==> config.mk <==
export PLATFORM = asap7
export DESIGN_NAME = keypad_event
export DESIGN_NICKNAME = d
export VERILOG_FILES = /design/src/rtl/keypad_pkg.sv /design/src/rtl/key_fifo.sv /design/src/rtl/keypad_event.sv
export SDC_FILE = /design/constraint.sdc
export NUM_CORES = 1
export LEC_CHECK = 0
export ABC_CLOCK_PERIOD_IN_PS = 640
export BUFFER_PORTS_ARGS = -buffer_cell BUFx3_ASAP7_75t_R
export CORE_UTILIZATION = 45
export CORNER = TC
export CTS_CLUSTER_DIAMETER = 10
export DETAILED_ROUTE_END_ITERATION = 6
export GPL_ROUTABILITY_DRIVEN = 0
export REMOVE_ABC_BUFFERS = 1
export SYNTH_ARGS = -nofsm -noshare
export SYNTH_HDL_FRONTEND = slang
export SYNTH_HIERARCHICAL = 1
export SYNTH_MINIMUM_KEEP_SIZE = 0
export SYNTH_SLANG_ARGS = --single-unit
export TNS_END_PERCENT = 10
==> constraint.sdc <==
# times in ps, capacitances in fF
create_clock -name clk -period 640 [get_ports clk]
set_input_delay 192 -clock clk [delete_from_list [all_inputs] [get_ports clk]]
set_output_delay 192 -clock clk [all_outputs]
set_load 0.5 [all_outputs]
==> src/rtl/keypad_pkg.sv <==
// keypad_pkg: shared types and default frame counts for the keypad event path
package keypad_pkg;

    typedef enum logic [1:0] {IDLE, DEBOUNCE, PRESSED, RELEASE} state_t;
    typedef enum logic [1:0] {FR_NONE, FR_ONE, FR_MULTI} frame_t;
    typedef logic [3:0] key_code_t;

    localparam int unsigned DEF_DEB_FRAMES   = 8;
    localparam int unsigned DEF_REL_FRAMES   = 8;
    localparam int unsigned DEF_FIFO_DEPTH   = 4;
    localparam int unsigned DEF_REPEAT_DELAY = 64;
    localparam int unsigned DEF_REPEAT_RATE  = 16;

endpackage

==> src/rtl/key_fifo.sv <==
// key_fifo: synchronous valid/ready FIFO; pushes into a full FIFO are dropped and flagged sticky
module key_fifo #(
    parameter int unsigned DEPTH = 4,
    parameter int unsigned WIDTH = 4
) (
    input  logic             clk,
    input  logic             rst_n,
    input  logic             push,
    input  logic [WIDTH-1:0] din,
    input  logic             ready,
    output logic [WIDTH-1:0] dout,
    output logic             valid,
    output logic             overflow
);

    localparam int unsigned AW = $clog2(DEPTH);
    localparam int unsigned PW = AW + 1;

    logic [WIDTH-1:0] mem_q [DEPTH];
    logic [WIDTH-1:0] mem_d [DEPTH];
    logic [PW-1:0]    wp_q, wp_d, rp_q, rp_d;
    logic             ovf_q, ovf_d;
    logic             empty, full, pop, wr;

    // pointer/storage update; a pop frees the slot the same cycle so push+pop while full both succeed
    always_comb begin
        empty = wp_q == rp_q;
        full  = (wp_q - rp_q) == PW'(DEPTH);
        pop   = !empty && ready;
        wr    = push && (!full || pop);
        mem_d = mem_q;
        if (wr) mem_d[wp_q[AW-1:0]] = din;
        wp_d  = wp_q + PW'(wr);
        rp_d  = rp_q + PW'(pop);
        ovf_d = ovf_q | (push && full && !pop);
    end

    // state registers
    always_ff @(posedge clk or negedge rst_n) begin
        if (!rst_n) begin
            mem_q <= '{default: '0};
            wp_q  <= '0;
            rp_q  <= '0;
            ovf_q <= 1'b0;
        end else begin
            mem_q <= mem_d;
            wp_q  <= wp_d;
            rp_q  <= rp_d;
            ovf_q <= ovf_d;
        end
    end

    assign dout     = mem_q[rp_q[AW-1:0]];
    assign valid    = !empty;
    assign overflow = ovf_q;

endmodule

==> src/rtl/keypad_event.sv <==
// keypad_event: frame-based debounce of keypad scanner hits into queued key codes (optional auto-repeat: KEY_REPEAT_EN)
module keypad_event
    import keypad_pkg::*;
#(
    parameter int unsigned DEB_FRAMES   = DEF_DEB_FRAMES,
    parameter int unsigned REL_FRAMES   = DEF_REL_FRAMES,
    parameter int unsigned FIFO_DEPTH   = DEF_FIFO_DEPTH,
    parameter int unsigned REPEAT_DELAY = DEF_REPEAT_DELAY,
    parameter int unsigned REPEAT_RATE  = DEF_REPEAT_RATE
) (
    input  logic      clk,
    input  logic      rst_n,
    input  logic      numclk,
    input  key_code_t key,
    output key_code_t code,
    output logic      valid,
    input  logic      ready,
    output logic      pressed,
    output logic      overflow
);

    localparam int unsigned CMAX = (DEB_FRAMES > REL_FRAMES) ? DEB_FRAMES : REL_FRAMES;
    localparam int unsigned CW   = $clog2(CMAX) + 1;

    logic [1:0]    fcnt_q, fcnt_d;
    logic          seen_q, seen_d, multi_q, multi_d;
    key_code_t     fkey_q, fkey_d;
    logic          seen_all, multi_all, fe, one, none, hold;
    key_code_t     fcode;
    frame_t        fres;
    state_t        state_q, state_d;
    key_code_t     cand_q, cand_d;
    logic [CW-1:0] cnt_q, cnt_d, cnt_inc;
    logic          push, rep_push;

    // frame accumulator; classification folds in the fcnt=3 sample, key is only looked at when numclk=1
    always_comb begin
        fe        = fcnt_q == 2'd3;
        seen_all  = seen_q | numclk;
        multi_all = multi_q | (numclk && seen_q && (key != fkey_q));
        fcode     = seen_q ? fkey_q : key;
        fres      = multi_all ? FR_MULTI : (seen_all ? FR_ONE : FR_NONE);
        one       = fe && (fres == FR_ONE);
        none      = fe && (fres == FR_NONE);
        hold      = one && (fcode == cand_q);
        fcnt_d    = fcnt_q + 2'd1;
        seen_d    = !fe && seen_all;
        multi_d   = !fe && multi_all;
        fkey_d    = fe ? '0 : ((!seen_q && numclk) ? key : fkey_q);
    end

    // press/release FSM; acts only at frame end
    always_comb begin
        state_d = state_q;
        cand_d  = cand_q;
        cnt_d   = cnt_q;
        cnt_inc = cnt_q + CW'(1);
        push    = 1'b0;
        case (state_q)
            IDLE: if (one) begin
                cand_d = fcode;
                cnt_d  = CW'(1);
                if (DEB_FRAMES == 1) begin
                    push    = 1'b1;
                    state_d = PRESSED;
                end else state_d = DEBOUNCE;
            end
            DEBOUNCE: if (fe) begin
                if (hold) begin
                    cnt_d = cnt_inc;
                    if (cnt_inc == CW'(DEB_FRAMES)) begin
                        push    = 1'b1;
                        state_d = PRESSED;
                    end
                end else if (one) begin
                    cand_d = fcode;
                    cnt_d  = CW'(1);
                end else state_d = IDLE;
            end
            PRESSED: if (none) begin
                cnt_d = CW'(1);
                if (REL_FRAMES == 1) state_d = IDLE;
                else state_d = RELEASE;
            end else if (rep_push) push = 1'b1;
            RELEASE: if (fe) begin
                if (none) begin
                    cnt_d = cnt_inc;
                    if (cnt_inc == CW'(REL_FRAMES)) state_d = IDLE;
                end else state_d = PRESSED;
            end
            default: state_d = IDLE;
        endcase
    end

`ifdef KEY_REPEAT_EN
    localparam int unsigned RMAX = (REPEAT_DELAY > REPEAT_RATE) ? REPEAT_DELAY : REPEAT_RATE;
    localparam int unsigned RW   = $clog2(RMAX) + 1;

    logic [RW-1:0] rcnt_q, rcnt_d, rcnt_inc, rthr;
    logic          rep_q, rep_d;

    // repeat timer runs only while PRESSED with the same key; any other state clears it
    always_comb begin
        rcnt_inc = rcnt_q + RW'(1);
        rthr     = rep_q ? RW'(REPEAT_RATE) : RW'(REPEAT_DELAY);
        rcnt_d   = '0;
        rep_d    = 1'b0;
        rep_push = 1'b0;
        if (state_q == PRESSED) begin
            rcnt_d = rcnt_q;
            rep_d  = rep_q;
            if (hold) begin
                rep_push = rcnt_inc == rthr;
                rcnt_d   = rep_push ? '0 : rcnt_inc;
                rep_d    = rep_q | rep_push;
            end
        end
    end

    // repeat timer registers
    always_ff @(posedge clk or negedge rst_n) begin
        if (!rst_n) begin
            rcnt_q <= '0;
            rep_q  <= 1'b0;
        end else begin
            rcnt_q <= rcnt_d;
            rep_q  <= rep_d;
        end
    end
`else
    logic unused_rep;
    assign unused_rep = ^{REPEAT_DELAY[0], REPEAT_RATE[0]};
    assign rep_push   = 1'b0;
`endif

    // frame and FSM registers
    always_ff @(posedge clk or negedge rst_n) begin
        if (!rst_n) begin
            fcnt_q  <= '0;
            seen_q  <= 1'b0;
            multi_q <= 1'b0;
            fkey_q  <= '0;
            state_q <= IDLE;
            cand_q  <= '0;
            cnt_q   <= '0;
        end else begin
            fcnt_q  <= fcnt_d;
            seen_q  <= seen_d;
            multi_q <= multi_d;
            fkey_q  <= fkey_d;
            state_q <= state_d;
            cand_q  <= cand_d;
            cnt_q   <= cnt_d;
        end
    end

    assign pressed = (state_q == PRESSED) || (state_q == RELEASE);

    key_fifo #(.DEPTH(FIFO_DEPTH), .WIDTH(4)) u_fifo (
        .clk      (clk),
        .rst_n    (rst_n),
        .push     (push),
        .din      (cand_d),
        .ready    (ready),
        .dout     (code),
        .valid    (valid),
        .overflow (overflow)
    );

endmodule
**After elaboration in Yosys (flattened, before gate mapping)**

Cells that the tools add are included.

- Flip-flop bits (word level): 41
- Input bits: 8

- Add/subtract/negate cells: 5
- $lt $le $gt $ge: 3
- Eq/ne operators: 18
- Multiplexer cells: 36
- Bitwise logic cells: 5
- Reductions and logical operators: 25

Operators by type and width:

| cell | number |
|---|---|
| $mux 4 | 15 |
| $mux 2 | 10 |
| $bwmux 16 | 1 |
| $pmux 4 s4 | 1 |
| $logic_and 1x1->1 | 13 |
| $ne 2x2->1 const B | 5 |
| $ne 3x3->1 const B | 3 |
| $bmux 4 s2 | 1 |
| $demux 4 s2 | 1 |
| $pmux 2 s4 | 1 |
| $pmux 4 s2 | 1 |
| $reduce_and 7->1 | 1 |
| $add 3x1->3 | 2 |
| $eq 2x2->1 const B | 3 |
| $ge 3x3->1 const B | 2 |
| $not 2->3 | 2 |
| $logic_not 1->1 | 5 |
| $mux 1 | 5 |
| $add 4x1->4 const B | 1 |
| $eq 2x1->1 const B | 2 |
| $eq 4x4->1 | 1 |
| $eq 4x4->1 const B | 1 |
| $logic_not 2->1 | 2 |
| $ne 4x4->1 | 1 |
| other kinds (9) | 12 |

**Depth between registers and ports, before layout**

Gate-level depths: netlist of run 1.

- Depth after elaboration: 13
- Mapped depth: 10
- Depth with buffers taken out: 8

**By module**

Netlist of run 1, hierarchy kept.

By module, submodules not included:

| module | times used | cells each | area an instance (sq um) | seq. area each (sq um) |
|---|---|---|---|---|
| key_fifo | 1 | 126 | 18.662 | 8.719 |
| keypad_event | 1 | 122 | 17.219 | 6.823 |

**Least setup slack after synthesis of run 1**

No wires, ideal clock.

- Path type: in2reg
- Start: input key[2]
- End: register u_fifo/mem_q[10] in the netlist's numbering
- Setup time: 18.7 ps
- Arrival: 460.9 ps
- Setup slack: 160.4 ps
- Stages: 10
- Path buffers: 2
- Cells stage by stage: XOR2x2 -> AND4x1 -> OA211x2 -> BUFx4f -> NAND3x1 -> NOR2x1 -> BUFx2 -> AND3x1 -> AND2x4 -> AO21x2

- Cells in the longest elaborated chain, start to end: 11
- Elaborated cells between the ends (all ways): 18

Ends and longest elaborated chain:

| what | RTL line | RTL |
|---|---|---|
| start: declaration | keypad_event.sv:14 | `input key_code_t key,` |
| $ne 4x4->1 | keypad_event.sv:40 | `multi_all = multi_q \| (numclk && seen_q && (key != fkey_q));` |
| $logic_and 1x1->1 | keypad_event.sv:40 |  |
| $or 1x1->1 | keypad_event.sv:40 |  |
| $mux 2 | keypad_event.sv:42 | `fres = multi_all ? FR_MULTI : (seen_all ? FR_ONE : FR_NONE);` |
| $eq 2x1->1 | keypad_event.sv:43 | `one = fe && (fres == FR_ONE);` |
| $logic_and 1x1->1 | keypad_event.sv:43 |  |
| $logic_and 1x1->1 * | keypad_event.sv:45 | `hold = one && (fcode == cand_q);` |
| $mux 1 * | keypad_event.sv:69 | `if (hold) begin` |
| $mux 1 * | keypad_event.sv:68 | `DEBOUNCE: if (fe) begin` |
| $mux 1 * | - |  |
| via push | keypad_event.sv:34 | `logic push, rep_push;` |
| $logic_and 1x1->1 * | key_fifo.sv:30 | `wr = push && (!full \|\| pop);` |
| end signal: assignment | key_fifo.sv:46 | `mem_q <= mem_d;` |
| end: declaration | key_fifo.sv:19 | `logic [WIDTH-1:0] mem_q [DEPTH];` |

Mark *: on every way through the listed nets, which the timed path passes. The rest lies on a longest branch.
A chain may end at the register's enable or synchronous reset.

**Worst setup path after layout of run 1**

- Start: register u_fifo.rp_q[1]
- End: output code[1]

- Cells in the longest elaborated chain, start to end: 4

Ends and longest elaborated chain:

| what | RTL line | RTL |
|---|---|---|
| start: declaration | key_fifo.sv:21 | `logic [PW-1:0] wp_q, wp_d, rp_q, rp_d;` |
| start signal: assignment | key_fifo.sv:48 | `rp_q <= rp_d;` |
| $not 2->3 (not written as such) | key_fifo.sv:53 | `assign dout = mem_q[rp_q[AW-1:0]];` |
| $bmux 4 s2 | key_fifo.sv:53 |  |
| $mux 4 (not written as such) (2 in series) | key_fifo.sv:53 |  |
| end: declaration | keypad_event.sv:15 | `output key_code_t code,` |

Every way passes these cells. The select of a mux whose other input is x is not followed.

==> impl_metrics.toml, run 1 <==
[run_status]
status = "finished, final reports clean"

[synthesis]
synth-async-reset-ratio = 1.000
synth_cell_types = 35
ys_seq_area_frac = 0.4332
ys_warn_count = 33
synth_top_cell_by_area = "DFFASRHQNx1"
synth_top_cell_area_share = 0.4332
netlist_area_um2 = 35.88
synth-seq-cells = 41
synthCells = 248
synth_ff_type = "DFFASRHQNx1"
synth_area_per_cell_um2 = 0.1447
netlist_top_cells_area = "DFFASRHQNx1 43%, AO21x1 4.9%, AOI21x1 3.9%"

[die]
dieHeight_um = 10.93
die_w_um = 10.93
core-area_um2 = 76.52
initial_core_util = 0.4689
die_area_um2 = 119.4
rows = 32
ios = 15

[final_layout]
diodes = 0
area_growth_pct = 12.07
layout.nets = 308
fin_cells = 363
layout_common_cells = "41 x DFFASRHQNx1, 41 x TIEHIx1, 31 x INVx1"
drive_gt1_frac = 0.2809

[sta]
period_minus_slack_ps = 502.4
drv_slew = 0
fin_setup_tns_ps = 0
fin_crit_sh = 0.7850
postLayoutSetupSlackWorst_ps = 137.6
worstMarginPinSlew_ps = 221.7
rsz0062_at_grt = "false"
max_freq_mhz = 1991
relSlewSlack = 0.3072
finalSetupViolCount = 0
hold_slack_ps = 54.83
hold_viol = 0
finalClockSkew_ps = 6.620

[place]
placedCellCount = 357
numPortBuffers = 14
hpwl_um = 433
pre_cts_ws_ps = 125.4

[setup_path]
crit_type = "flop to output pin"
required_ps = 448
crit_buf_inv = 2
path_delay_family = "flip-flops"
cp_data_arrival_time_ps = 310
worstPathCellList = "INVx1 > NAND2x1 > OA211x2 > AO21x1 > BUFx3"
max_stage_delay_ps = 122
crit_path_start_kind = "flop"
crit_slowest_cell = "DFFASRHQNx1"
end_kind = "output pin"
cp_max_fo = 17

[clock_network]
h-tree-depth = 2
clk_latency_ps = 54
cts_resized = 0
cts_sinks = 41
hold_buffers = 0
clockBufferDepth = 2
cts_setup_buffers = 0
cts-root-buf = "BUFx2"
tritoncts = "built"
clk_pin_slew_worst_paths_ps = 36
numCtsBuffers = 5

[global_routing]
globalRouteTotalUtil = 0.06248
grt_pass1_vias = 2093
grt-ovfl-total = 0
grt_max_degree = 42
grt_pass1_wl_um = 970

[routing]
drt_wl_total_um = 585
drc = 0
dr.pass1.iters = 3
vias = 2260
drt-vias-per-instance = 6.226
drt-wirelength-per-cell_um = 1.612
drtIter0Drc = 40
ant_nets = 0

[flow_run]
drv_cap = 0

[power_and_ir_drop]
irDropWorstVdd_v = 0.001031
power_uw = 185.9
leakagePower_uw = 0.02939
power.density_nw_per_um2 = 4622

[min_path]
hold_path_class = "flop to flop"
[cells by family after synthesis]
| group | count (synthesis) | share of synthesized area |
|---|---|---|
| and+or+nand+nor | 83 | 0.2280 |
| AOI/OAI and AO/OA | 69 | 0.2068 |
| DFF | 41 | 0.4332 |
| buffers and inverters | 39 | 0.06664 |
| xor gates and xnor gates | 14 | 0.06298 |
| other | 2 | 0.002438 |
[registers in the layout (all words and copies together) (netlist names)]
signal           cells
fcnt_q               2
fkey_q               4
u_fifo/mem_q        16
state_q              2
cand_q               4
u_fifo/overflow      1
u_fifo/wp_q          3
cnt_q                4
u_fifo/rp_q          3
seen_q               1
multi_q              1
[per-stage QoR]
stage                     utilization  cell area [um^2]
after CTS                      0.5255             40.21
after global placement         0.5181             39.64
after global routing           0.5255             40.21
after floorplan                     -             36.55
final                          0.5255             40.21
after detailed placement       0.5181             39.64
[synth_stat cells (4+ instances only)]
cell type / number
AND2x2: 7
AND2x4: 4
AND3x1: 14
AND4x1: 4
AO21x1: 20
AO21x2: 9
AOI21x1: 12
DFFASRHQNx1: 41
INVx1: 31
NAND2x1: 15
NOR2x1: 16
OA211x2: 12
OA21x2: 5
OAI21x1: 6
OR2x2: 5
OR3x1: 8
XNOR2x2: 5
XOR2x2: 8
[routing by layer]
layer | track usage | wire length (um)
M7 | 0 | 0
M6 | 0 | 0
M2 | 0.1467 | 252
M4 | 0.01795 | 28
M3 | 0.1226 | 287
M5 | 0.01794 | 16
[worst paths after layout]
kind,startpoint,endpoint,slack (ps),cells past startpoint
worst max-delay path,u_fifo/rp_q[1]$_DFF_PN0_,code[1],138,5
worst min-delay path,u_fifo/overflow$_DFF_PN0_,u_fifo/overflow$_DFF_PN0_,55,1
worst max register to register,seen_q$_DFF_PN0_,u_fifo/mem_q[8]$_DFFE_PN0P_,207,8
worst min register to register,u_fifo/overflow$_DFF_PN0_,u_fifo/overflow$_DFF_PN0_,55,1
max in group asynchronous,rst_n,seen_q$_DFF_PN0_,458,1
min in group asynchronous,rst_n,u_fifo/mem_q[3]$_DFFE_PN0P_,152,1
[worst register-to-register path: stages (launching register included)]
cell and delay [ps]:
DFFASRHQNx1 112, INVx1 48, OA211x2 39, OA211x2 49, NAND3x1 17, NOR2x1 40
AND3x1 58, AND2x4 31, AO21x2 22
[power by group]
part	total, uW	internal (uW)	switching, uW
Combinational	67.8	37.1	30.7
Clock	37.5	14.6	23.0
Sequential	80.5	65.8	14.6
[cell type report]
| type | count | area (um^2) |
|---|---|---|
| fill | 443 | 36.30 |
| multi-input combinational | 166 | 17.86 |
| sequential | 41 | 15.54 |
| tap | 64 | 1.866 |
| tie | 41 | 1.793 |
| inverter | 31 | 1.356 |
| timing repair buffer | 14 | 1.225 |
| clock buffer | 6 | 0.5686 |
No activity file was read; power rests on OpenSTA's default activity.
==> inputs of run 2 (changes only) <==
--- a/config.mk
+++ b/config.mk
@@ -5,7 +5,7 @@
 export SDC_FILE = /design/constraint.sdc
 export NUM_CORES = 1
 export LEC_CHECK = 0
-export ABC_CLOCK_PERIOD_IN_PS = 640
+export ABC_CLOCK_PERIOD_IN_PS = 480
 export BUFFER_PORTS_ARGS = -buffer_cell BUFx3_ASAP7_75t_R
 export CORE_UTILIZATION = 45
 export CORNER = TC
==> constraint.sdc (replaced) <==
# times in ps, capacitances in fF
create_clock -name clk -period 480 [get_ports clk]
set_input_delay 144 -clock clk [delete_from_list [all_inputs] [get_ports clk]]
set_output_delay 144 -clock clk [all_outputs]
set_load 0.5 [all_outputs]
==> impl_metrics.toml, run 2 (synthesis results as in run 1) <==
[place]
numPortBuffers = 14
placedCellCount = 360
hpwl_um = 445.5

[sta]
rsz0062_at_grt = "false"
hold_slack_ps = 53.64
fin_setup_tns_ps = 0
worstMarginPinSlew_ps = 122.5
period_minus_slack_ps = 407.3
max_freq_mhz = 2455
drv_slew = 0
relSlewSlack = 0.6173
finalClockSkew_ps = 7.435
fin_crit_sh = 0.8486
finalSetupViolCount = 0
hold_viol = 0

[clock_network]
clockBufferDepth = 2
clk_latency_ps = 55
tritoncts = "built"
cts_resized = 0
cts-root-buf = "BUFx2"
cts_setup_buffers = 0
numCtsBuffers = 5
h-tree-depth = 2
cts_sinks = 41
clk_pin_slew_worst_paths_ps = 36
hold_buffers = 0

[setup_path]
end_kind = "output pin"
crit_type = "flop to output pin"
rr_startpoint = "seen_q$_DFF_PN0_"
rr_worst_depth = 8
required_ps = 336
cp_data_arrival_time_ps = 263
cp_common_cell = "BUFx3"
critPathLaunch = "u_fifo/rp_q[1]$_DFF_PN0_"
crit_path_start_kind = "flop"
worstPathCellList = "BUFx3 > NAND2x1 > OA211x2 > AO21x1 > BUFx3"
reg2reg_setup_slack_ps = 73
endpoint = "code[0]"
cp_max_fo = 14
crit_slowest_cell = "DFFASRHQNx1"
max_stage_delay_ps = 78
rr_endpoint = "u_fifo/mem_q[8]$_DFFE_PN0P_"

[routing]
drt-wirelength-per-cell_um = 1.614
vias = 2310
drc = 0
drt-vias-per-instance = 6.277
dr.pass1.iters = 3
ant_nets = 0
drt_wl_total_um = 594
drtIter0Drc = 45

[min_path]
hold_path_class = "flop to flop"
worstHoldStart = "u_fifo/overflow$_DFF_PN0_"

[die]
initial_core_util = 0.4689
die_w_um = 10.93
die_area_um2 = 119.4
rows = 32
core-area_um2 = 76.52
dieHeight_um = 10.93
ios = 15

[power_and_ir_drop]
leakagePower_uw = 0.03035
power.density_nw_per_um2 = 6507
power_uw = 265.6
irDropWorstVdd_v = 0.001523

[global_routing]
grt_pass1_vias = 2173
grt-ovfl-total = 0
grt_max_degree = 42
globalRouteTotalUtil = 0.06476
grt_pass1_wl_um = 1017

[flow_run]
drv_cap = 0

[final_layout]
layout_common_cells = "41 x DFFASRHQNx1, 41 x TIEHIx1, 31 x INVx1"
drive_gt1_frac = 0.2928
diodes = 0
fin_cells = 368
top_register = "u_fifo/mem_q"
area_growth_pct = 13.78
largest_register_ffs = 16
layout.nets = 311

[run_status]
status = "finished, final reports clean"
-- run 2: cell count changes in the layout (fill, tap and decap cells not counted), sizes merged --
cell / delta
BUF: +5
-- run 2: where the power goes --
group          internal [uW]  switching, uW
combinational           51.3           47.6
sequential              87.7           13.6
clock                   33.2           32.2
-- run 2: how the worst min path moves through the flow --
stage / to / slack [ps] / cells past startpoint
2_1_floorplan: u_fifo/overflow$_DFF_PN0_ / 54 / 1
6_report: u_fifo/overflow$_DFF_PN0_ / 54 / 1
3_3_place_gp: u_fifo/overflow$_DFF_PN0_ / 56 / 1
5_1_grt: u_fifo/overflow$_DFF_PN0_ / 55 / 1
4_1_cts: u_fifo/overflow$_DFF_PN0_ / 54 / 1
3_5_place_dp: u_fifo/overflow$_DFF_PN0_ / 56 / 1
-- run 2: critical path: cells and delay by family, from the launching register on --
family | cells | cell delay, ps
buffers and inverters | 2 | 60
AO/OA/AOI/OAI | 2 | 59
AND/OR/NAND/NOR | 1 | 13
flip-flops | 1 | 78
-- run 2: stage by stage --
step                cell area [um^2]  setup slack (ps)    util
floorplan                      36.55             53.63       -
global route                   40.82             56.28  0.5335
global placement               39.91             46.88  0.5215
detailed placement             39.91             41.34  0.5215
CTS                            40.82             68.89  0.5335
finish                         40.82             72.67  0.5335
-- run 2: metal layers --
| metal | up-vias | wire length, um | GRT usage |
|---|---|---|---|
| M5 | 0 | 17 | 0.02070 |
| M4 | 17 | 42 | 0.01628 |
| M7 | - | 0 | 0 |
| M3 | 90 | 283 | 0.1244 |
| M1 | 899 | - | - |
| M6 | 0 | 0 | 0 |
| M2 | 1304 | 251 | 0.1556 |
-- run 2: layout make-up --
class                           instances  area, um^2
Sequential cell                        41       15.54
Fill cell                             420       35.69
Tie cell                               41       1.793
Timing Repair Buffer                   17       1.487
Clock buffer                            8      0.9185
Multi-Input combinational cell        166       17.86
Tap cell                               64       1.866
Inverter                               31       1.356
==> inputs of run 3 (changes only) <==
--- a/config.mk
+++ b/config.mk
@@ -5,7 +5,7 @@
 export SDC_FILE = /design/constraint.sdc
 export NUM_CORES = 1
 export LEC_CHECK = 0
-export ABC_CLOCK_PERIOD_IN_PS = 480
+export ABC_CLOCK_PERIOD_IN_PS = 420
 export BUFFER_PORTS_ARGS = -buffer_cell BUFx3_ASAP7_75t_R
 export CORE_UTILIZATION = 45
 export CORNER = TC
==> constraint.sdc (replaced) <==
# times in ps, capacitances in fF
create_clock -name clk -period 420 [get_ports clk]
set_input_delay 126 -clock clk [delete_from_list [all_inputs] [get_ports clk]]
set_output_delay 126 -clock clk [all_outputs]
set_load 0.5 [all_outputs]
==> impl_metrics.toml, run 3 (synthesis results as in run 1) <==
[run_status]
status = "finished, final reports clean"

[sta]
rsz0062_at_grt = "false"
fin_setup_tns_ps = 0
period_minus_slack_ps = 385.7
postLayoutSetupSlackWorst_ps = 34.33
hold_viol = 0
max_freq_mhz = 2593
fin_crit_sh = 0.9183
worstMarginPinSlew_ps = 135.6
finalSetupViolCount = 0
relSlewSlack = 0.5764
drv_slew = 0
finalClockSkew_ps = 5.135

[routing]
vias = 2326
drtIter0Drc = 79
drt-wirelength-per-cell_um = 1.589
drc = 0
drt_wl_total_um = 588
dr.pass1.iters = 2
drt-vias-per-instance = 6.286
ant_nets = 0

[global_routing]
grt_pass1_wl_um = 999
grt-ovfl-total = 0
grt_max_degree = 42
globalRouteTotalUtil = 0.06419
grt_pass1_vias = 2180

[setup_path]
reg2reg_setup_slack_ps = 66
worstPathCellList = "INVx1 > OA211x2 > AO21x1 > BUFx3"
rr_startpoint = "seen_q$_DFF_PN0_"
crit_path_start_kind = "flop"
rr_worst_depth = 9
critPathLaunch = "u_fifo/rp_q[0]$_DFF_PN0_"
endpoint = "code[1]"
rr_endpoint = "u_fifo/wp_q[2]$_DFF_PN0_"
crit_type = "flop to output pin"
crit_slowest_cell = "DFFASRHQNx1"
cp_max_fo = 7
cp_data_arrival_time_ps = 260
required_ps = 294
max_stage_delay_ps = 81
end_kind = "output pin"

[clock_network]
clk_pin_slew_worst_paths_ps = 36
cts_setup_buffers = 0
numCtsBuffers = 5
cts-root-buf = "BUFx2"
tritoncts = "built"
h-tree-depth = 2
cts_resized = 0
cts_sinks = 41
clk_latency_ps = 54
clockBufferDepth = 2
hold_buffers = 0

[power_and_ir_drop]
power_uw = 284.2
seqPwrFrac = 0.403
irDropWorstVdd_v = 0.001471
leakagePower_uw = 0.03008
intPower_uw = 178.1
power.density_nw_per_um2 = 6989
p_sw_frac = 0.3731
combPwrFrac = 0.401
p_clk_frac = 0.196
power_switching_uw = 106.0

[die]
ios = 15
initial_core_util = 0.4689
dieHeight_um = 10.93
core-area_um2 = 76.52
rows = 32
die_w_um = 10.93
die_area_um2 = 119.4

[final_layout]
diodes = 0
drive_gt1_frac = 0.2974
fin_cells = 370
final_cell_area_um2 = 40.66
layout.nets = 313
largest_register_ffs = 16
layout_common_cells = "41 x DFFASRHQNx1, 41 x TIEHIx1, 31 x INVx1"
top_register = "u_fifo/mem_q"
nFillCells = 450
area_growth_pct = 13.33

[min_path]
hold_path_class = "flop to flop"
worstHoldPathCells = 1

[place]
hpwl_um = 441.8
place_area_um2 = 40.08
placedCellCount = 362
pre_cts_ws_ps = 18.05
numPortBuffers = 14

[flow_run]
drv_cap = 0
## run 3: changes by cell type in the layout (fill, tap and decap cells not counted)
cell	previous run	this run
BUFx10	1	0
BUFx2	5	8
BUFx3	17	19
BUFx8	2	0
## run 3: how the worst min path moves through the flow
stage,startpoint,end,slack (ps)
CTS,u_fifo/overflow$_DFF_PN0_,u_fifo/overflow$_DFF_PN0_,54
global placement,u_fifo/overflow$_DFF_PN0_,u_fifo/overflow$_DFF_PN0_,56
floorplan,u_fifo/overflow$_DFF_PN0_,u_fifo/overflow$_DFF_PN0_,54
detailed placement,u_fifo/overflow$_DFF_PN0_,u_fifo/overflow$_DFF_PN0_,56
finish,u_fifo/overflow$_DFF_PN0_,u_fifo/overflow$_DFF_PN0_,54
global route,u_fifo/overflow$_DFF_PN0_,u_fifo/overflow$_DFF_PN0_,57
## run 3: layer usage
| layer | up-vias | track usage | routed length (um) |
|---|---|---|---|
| M1 | 902 | - | - |
| M3 | 65 | 0.1244 | 282 |
| M5 | 0 | 0.02001 | 18 |
| M4 | 17 | 0.01695 | 28 |
| M6 | 0 | 0 | 0 |
| M7 | - | 0 | 0 |
| M2 | 1342 | 0.1527 | 259 |
## run 3: power groups by stage
stage | clock (uW) | combinational [uW] | sequential, uW
2_1_floorplan | 0 | 80.2 | 123
3_3_place_gp | 0 | 114 | 118
6_report | 55.6 | 114 | 115
3_5_place_dp | 0 | 115 | 118
5_1_grt | 59.8 | 120 | 116
4_1_cts | 56.7 | 115 | 115
## run 3: metrics by stage
step                  util  hold slack (ps)
CTS                 0.5314            54.45
global placement    0.5238            56.02
floorplan                -            53.67
detailed placement  0.5238            56.26
global route        0.5314            57.12
finish              0.5314            54.48
## run 3: critical path, delay by kind of cell (launching register included)
kind                   cells  cell delay, ps
buffers and inverters      2              52
flip-flops                 1              81
AO/OA/AOI/OAI              2              72
## run 3: layout make-up
class                   count  area (um^2)  share of cell area
clock buffers               8       0.5832             0.01434
well taps                  64        1.866             0.04589
repair buffers             19        1.662             0.04087
multi-input cells         166        17.86              0.4392
tie cells                  41        1.793             0.04410
flip-flops and latches     41        15.54              0.3822
inverters                  31        1.356             0.03335
